--- src/rtl/midi_message_parser_pkg.sv ---
// Shared types and constants for the MIDI input path.
// Provides the event encoding seen by the voice allocator, the parser state
// encoding, byte classes and the MIDI status/system byte constants.
package midi_message_parser_pkg;

    localparam int unsigned BYTE_WIDTH   = 8;
    localparam int unsigned SYSTEM_CLOCK = 50_000_000;

    typedef enum logic [1:0] {
        NOTE_ON    = 2'd0,
        NOTE_OFF   = 2'd1,
        CONTROL    = 2'd2,
        PITCH_BEND = 2'd3
    } event_t;

    typedef enum logic [1:0] {
        WAIT_STATUS = 2'd0,
        WAIT_DATA1  = 2'd1,
        WAIT_DATA2  = 2'd2,
        SYSEX       = 2'd3
    } state_t;

    typedef enum logic [1:0] {
        BYTE_DATA     = 2'd0,
        BYTE_CHANNEL  = 2'd1,
        BYTE_COMMON   = 2'd2,
        BYTE_REALTIME = 2'd3
    } byte_class_t;

    // Status nibbles
    localparam logic [3:0] STATUS_NOTE_OFF = 4'h8;
    localparam logic [3:0] STATUS_NOTE_ON  = 4'h9;
    localparam logic [3:0] STATUS_CC       = 4'hB;
    localparam logic [3:0] STATUS_PROGRAM  = 4'hC;
    localparam logic [3:0] STATUS_PRESSURE = 4'hD;
    localparam logic [3:0] STATUS_PITCH    = 4'hE;

    // System bytes
    localparam logic [7:0] SYSEX_START  = 8'hF0;
    localparam logic [7:0] SYSEX_END    = 8'hF7;
    localparam logic [7:0] REALTIME_MIN = 8'hF8;

endpackage

--- src/rtl/midi_message_parser.sv ---
// MIDI channel-message parser sitting behind the UART receiver.
// Assembles status/data bytes into note on/off, control change and pitch
// bend events, with running status, transparent real-time bytes, SysEx
// discard and a timeout on a stalled second data byte.
//
// Ports:
//   clock_50_000_000  system clock
//   reset_l           asynchronous active-low reset
//   data_in           received byte, valid while data_in_ready=1
//   data_in_ready     one-cycle strobe per received byte
//   omni              1 = accept every channel
//   channel_select    channel accepted when omni=0
//   event_valid       one-cycle strobe for a completed, accepted message
//   event_type        NOTE_ON / NOTE_OFF / CONTROL / PITCH_BEND
//   event_channel     channel nibble of the message status
//   event_data1       note / controller / bend LSB
//   event_data2       velocity / value / bend MSB
module midi_message_parser
    import midi_message_parser_pkg::*;
#(
    parameter int unsigned TIMEOUT_TICKS = SYSTEM_CLOCK / 100
) (
    input  logic                  clock_50_000_000,
    input  logic                  reset_l,
    input  logic [BYTE_WIDTH-1:0] data_in,
    input  logic                  data_in_ready,
    input  logic                  omni,
    input  logic [3:0]            channel_select,
    output logic                  event_valid,
    output event_t                event_type,
    output logic [3:0]            event_channel,
    output logic [6:0]            event_data1,
    output logic [6:0]            event_data2
);

    localparam int unsigned CNT_W = (TIMEOUT_TICKS > 1) ? $clog2(TIMEOUT_TICKS) : 1;
    localparam logic [CNT_W-1:0] CNT_LAST = CNT_W'(TIMEOUT_TICKS - 1);

    state_t                  state;
    logic [BYTE_WIDTH-1:0]   status;
    logic [6:0]              d1;
    logic [CNT_W-1:0]        tcount;

    byte_class_t             byte_class_c;
    logic                    emit_c;
    event_t                  emit_type_c;
    logic                    one_data_byte_c;

    function automatic byte_class_t classify(input logic [BYTE_WIDTH-1:0] b);
        if (!b[BYTE_WIDTH-1])  return BYTE_DATA;
        if (b < SYSEX_START)   return BYTE_CHANNEL;
        if (b < REALTIME_MIN)  return BYTE_COMMON;
        return BYTE_REALTIME;
    endfunction

    assign byte_class_c    = classify(data_in);
    assign one_data_byte_c = (status[7:4] == STATUS_PROGRAM) || (status[7:4] == STATUS_PRESSURE);

    // Event decode for a message completed by the current data byte.
    always_comb begin
        emit_c      = 1'b1;
        emit_type_c = NOTE_ON;
        case (status[7:4])
            STATUS_NOTE_ON:  emit_type_c = (data_in[6:0] != 7'd0) ? NOTE_ON : NOTE_OFF;
            STATUS_NOTE_OFF: emit_type_c = NOTE_OFF;
            STATUS_CC:       emit_type_c = CONTROL;
            STATUS_PITCH:    emit_type_c = PITCH_BEND;
            default:         emit_c      = 1'b0;
        endcase
        if (!omni && (status[3:0] != channel_select)) begin
            emit_c = 1'b0;
        end
    end

    // Parser FSM with registered event outputs.
    always_ff @(posedge clock_50_000_000 or negedge reset_l) begin
        if (!reset_l) begin
            state         <= WAIT_STATUS;
            status        <= '0;
            d1            <= '0;
            tcount        <= '0;
            event_valid   <= 1'b0;
            event_type    <= NOTE_ON;
            event_channel <= '0;
            event_data1   <= '0;
            event_data2   <= '0;
        end else begin
            event_valid <= 1'b0;
            if (data_in_ready) begin
                case (byte_class_c)
                    BYTE_REALTIME: begin
                        // transparent: nothing changes, timeout counter frozen
                    end
                    BYTE_CHANNEL: begin
                        status <= data_in;
                        state  <= WAIT_DATA1;
                    end
                    BYTE_COMMON: begin
                        status <= '0;
                        state  <= (data_in == SYSEX_START) ? SYSEX : WAIT_STATUS;
                    end
                    default: begin
                        case (state)
                            WAIT_DATA1: begin
                                if (!one_data_byte_c) begin
                                    d1     <= data_in[6:0];
                                    tcount <= '0;
                                    state  <= WAIT_DATA2;
                                end
                            end
                            WAIT_DATA2: begin
                                state <= WAIT_DATA1;
                                if (emit_c) begin
                                    event_valid   <= 1'b1;
                                    event_type    <= emit_type_c;
                                    event_channel <= status[3:0];
                                    event_data1   <= d1;
                                    event_data2   <= data_in[6:0];
                                end
                            end
                            default: begin
                                // no running status or inside SysEx: discard
                            end
                        endcase
                    end
                endcase
            end else if (state == WAIT_DATA2) begin
                // A byte in the expiry cycle takes the branch above, so it wins.
                if (tcount == CNT_LAST) begin
                    state <= WAIT_DATA1;
                end else begin
                    tcount <= tcount + CNT_W'(1);
                end
            end
        end
    end

endmodule

--- config.mk ---
export PLATFORM = asap7
export DESIGN_NAME = midi_message_parser
export DESIGN_NICKNAME = d
export VERILOG_FILES = /design/src/rtl/midi_message_parser_pkg.sv /design/src/rtl/midi_message_parser.sv
export SDC_FILE = /design/constraint.sdc
export NUM_CORES = 1
export LEC_CHECK = 0
export BUFFER_PORTS_ARGS = -buffer_cell BUFx4_ASAP7_75t_R
export CAP_MARGIN = 20
export CORE_ASPECT_RATIO = 0.75
export CORE_MARGIN = 2
export CORE_UTILIZATION = 45
export CORNER = BC
export CTS_CLUSTER_SIZE = 24
export DETAILED_ROUTE_END_ITERATION = 8
export GPL_ROUTABILITY_DRIVEN = 0
export GPL_TIMING_DRIVEN = 1
export PLACE_DENSITY = 0.65
export SYNTH_ARGS = -nofsm -noshare
export SYNTH_HDL_FRONTEND = slang
export SYNTH_SLANG_ARGS = --single-unit
--- constraint.sdc ---
# times in ps, capacitances in fF
create_clock -name clock_50_000_000 -period 290 [get_ports clock_50_000_000]
set_input_delay 14.5 -clock clock_50_000_000 [delete_from_list [all_inputs] [get_ports clock_50_000_000]]
set_output_delay 14.5 -clock clock_50_000_000 [all_outputs]
set_load 3 [all_outputs]
==> metrics.yaml <==
outcome:
  outcome: "completed"
critical_path:
  worstSetupStartpointType: "flop"
  reg2reg_to: "tcount[17]$_DFFE_PN0P_"
  slowest_delay_ps: 69
  crit_type: "flop to flop"
  reg2reg_depth: 5
  crit_path_max_fanout: 18
  path_cells: "OR4x1 -> OR3x1 -> OR5x1 -> OA211x2 -> OAI22x1"
  cp_slowest_cell: "OR5x1"
  r2r_slack_ps: 24
  endpoint_kind: "flop"
  r2r_start: "tcount[1]$_DFFE_PN0P_"
  crit_arrival_ps: 296
  cp_top_family: "simple AND/OR/NAND/NOR gates"
  required_ps: 320
  cp_num_buf_inv: 0
routing:
  initialDrtViolationCount: 98
  drc: 0
  wl_m4_um: 106
  wl_per_cell_um: 1.955
  vias: 3379
  drt-total-wl_um: 966
  detail_route.vias_per_cell: 6.840
  ant_nets: 0
  firstDrtPassIters: 4
  maxUsedRoutingLayer: "M5"
  dr_wl_m3_um: 410
  wl_m2_um: 414
cts:
  clockBufferDepth: 2
  ctsResizeCount: 0
  hold_buffers: 13
  cts-root-buf: "BUFx4"
  ctsHtreeMaxLevel: 3
  path_clk_slew_ps: 16
  cts_made_buffers: 9
  clk_latency_ps: 45
  post_cts.repair.setup_buffers: 0
  cts_tree: "built"
  numClockSinks: 57
floorplan:
  chipWidth_um: 15.72
  die_h_um: 12.79
  std_cell_rows: 31
  die_area_um2: 201.1
  core-area_um2: 97.63
  pin_count: 37
  start_util: 0.4751
yosys:
  synth_ff_type: "DFFASRHQNx1"
  syn_area_um2: 46.38
  ys.warnings.count: 1
  syn-instance-count: 322
  ys_types: 33
  synth-seq-area-share: 0.4659
  synth_top_area_cell: "DFFASRHQNx1"
  ys_ff_latch: 57
  async_flop_share: 1.000
  syn_area_per_cell_um2: 0.1440
  yosys.area.top_type_share: 0.4659
  synth_area_leaders: "DFFASRHQNx1 (47%), OA21x2 (4.8%), AO21x1 (4.5%)"
min_path:
  min_path_type: "input port to flop"
  whs_endpoint: "tcount[9]$_DFFE_PN0P_"
  min_from: "data_in_ready"
  min_delay_path_depth: 3
layout:
  syn_to_final_growth_pct: 20.65
  final_nets: 443
  nFillCells: 544
  fin_cells: 494
  drive_above_1_share: 0.2824
  fin_area_um2: 55.96
  n_antenna_cell: 0
sta:
  timing.fmax_mhz: 3756
  hold_viol: 0
  finalSetupTns_ps: 0
  worst_slew_margin_rel: 0.6587
  finalCriticalPeriod_ps: 266.3
  min_period_over_period: 0.9181
  finalHoldWorstSlack_ps: 2.214
  rsz0062_at_grt: "false"
  slew_viol_final: 0
  worstMarginPinSlew_ps: 109.2
  setup_viol: 0
  fin_skew_ps: 2.580
placement:
  placed_area_um2: 53.23
  numPortBuffers: 36
  hpwl_um: 683.4
  place_inst: 464
power_and_ir_drop:
  peakVddDrop_v: 0.003303
  powerDensity_nw_per_um2: 19540
  total_power_mw: 1.093
  cellLeakagePower_nw: 27.60
global_route:
  grt_pass1_wl_um: 1591
  grt_pass1_vias: 3147
  grt_max_degree: 52
  grt_overflow_total: 0
  track_usage: 0.06103
run:
  maxCapViolations: 0
## tightest hold or removal path, cell delays in order
cell,delay [ps]
BUFx4,25
OR3x1,14
NAND3x1,6
## cell type report
cell class,count,area [um^2],share of cell area
timing repair buffer,55,5.132,0.09171
multi-input combinational,202,21.24,0.3796
sequential,57,21.61,0.3861
tap,62,1.808,0.03231
inverter,45,1.968,0.03517
tie,57,2.493,0.04455
clock inverter,4,0.3062,0.005472
clock buffer,12,1.400,0.02501
## Yosys cell counts, drive strengths merged, types with 3 or more instances
library cell  count
AND3              7
OR5               5
AND5              3
OR3              23
OR2               6
AO21             24
OA211             9
OAI21             9
NAND2            14
BUF              17
NOR2             20
XOR2              5
OA21             22
INV              45
AO22              6
AOI21            10
AND4              7
AND2              4
OAI22            10
DFFASRHQN        57
OR4               8
## layer usage
layer  GRT usage  vias up
M4       0.02429       28
M1             -     1273
M5       0.01825        0
M7             0        -
M2        0.1542     1895
M6             0        0
M3        0.1042      183
## worst max-delay path by stage
| stage | from | to | cells past startpoint |
|---|---|---|---|
| floorplan | tcount[1]$_DFFE_PN0P_ | tcount[0]$_DFFE_PN0P_ | 8 |
| global placement | tcount[1]$_DFFE_PN0P_ | tcount[2]$_DFFE_PN0P_ | 5 |
| detailed placement | tcount[1]$_DFFE_PN0P_ | tcount[2]$_DFFE_PN0P_ | 5 |
| CTS | tcount[1]$_DFFE_PN0P_ | tcount[17]$_DFFE_PN0P_ | 5 |
| global route | tcount[1]$_DFFE_PN0P_ | tcount[12]$_DFFE_PN0P_ | 5 |
| finish | tcount[1]$_DFFE_PN0P_ | tcount[17]$_DFFE_PN0P_ | 5 |
## stage by stage
stage,utilization,worst slack (ps)
finish,0.5732,23.74
global placement,0.5453,29.35
CTS,0.5724,25.91
global route,0.5732,18.23
detailed placement,0.5453,26.20
floorplan,-,54.82
## where the power goes
group          leakage, nW  internal [mW]  switching [mW]
Clock                 1.32          0.124           0.116
Combinational         19.9          0.200           0.197
Sequential            6.39          0.371          0.0855
## cell families (layout without fill, tap and decap cells)
kind of cell / Yosys count / after routing / share of synthesized area
buffers and inverters: 62 / 116 / 0.07513
and+or+nand+nor: 100 / 100 / 0.2043
DFF: 57 / 57 / 0.4659
AOI/OAI and AO/OA: 95 / 95 / 0.2295
other: 1 / 57 / 0.0009431
xor gates and xnor gates: 7 / 7 / 0.02421
## cells in the final DEF, fill, tap and decap left out, drive strengths merged, types with 7 or more instances in the layout
cell,instances
OAI22,10
NOR2,20
DFFASRHQN,57
AOI21,10
TIEHI,57
AND3,7
NAND2,14
OA211,9
OR4,8
BUF,67
OA21,22
INV,49
AO21,24
OR3,23
AND4,7
OAI21,9
## sequential cells by signal (all words and copies together), names as in the netlist
register,cells
event_valid,1
tcount,19
status,8
event_data2,7
event_data1,7
d1,7
event_channel,4
state,2
event_type,2
Note: power is estimated with default switching activity, not from simulation.
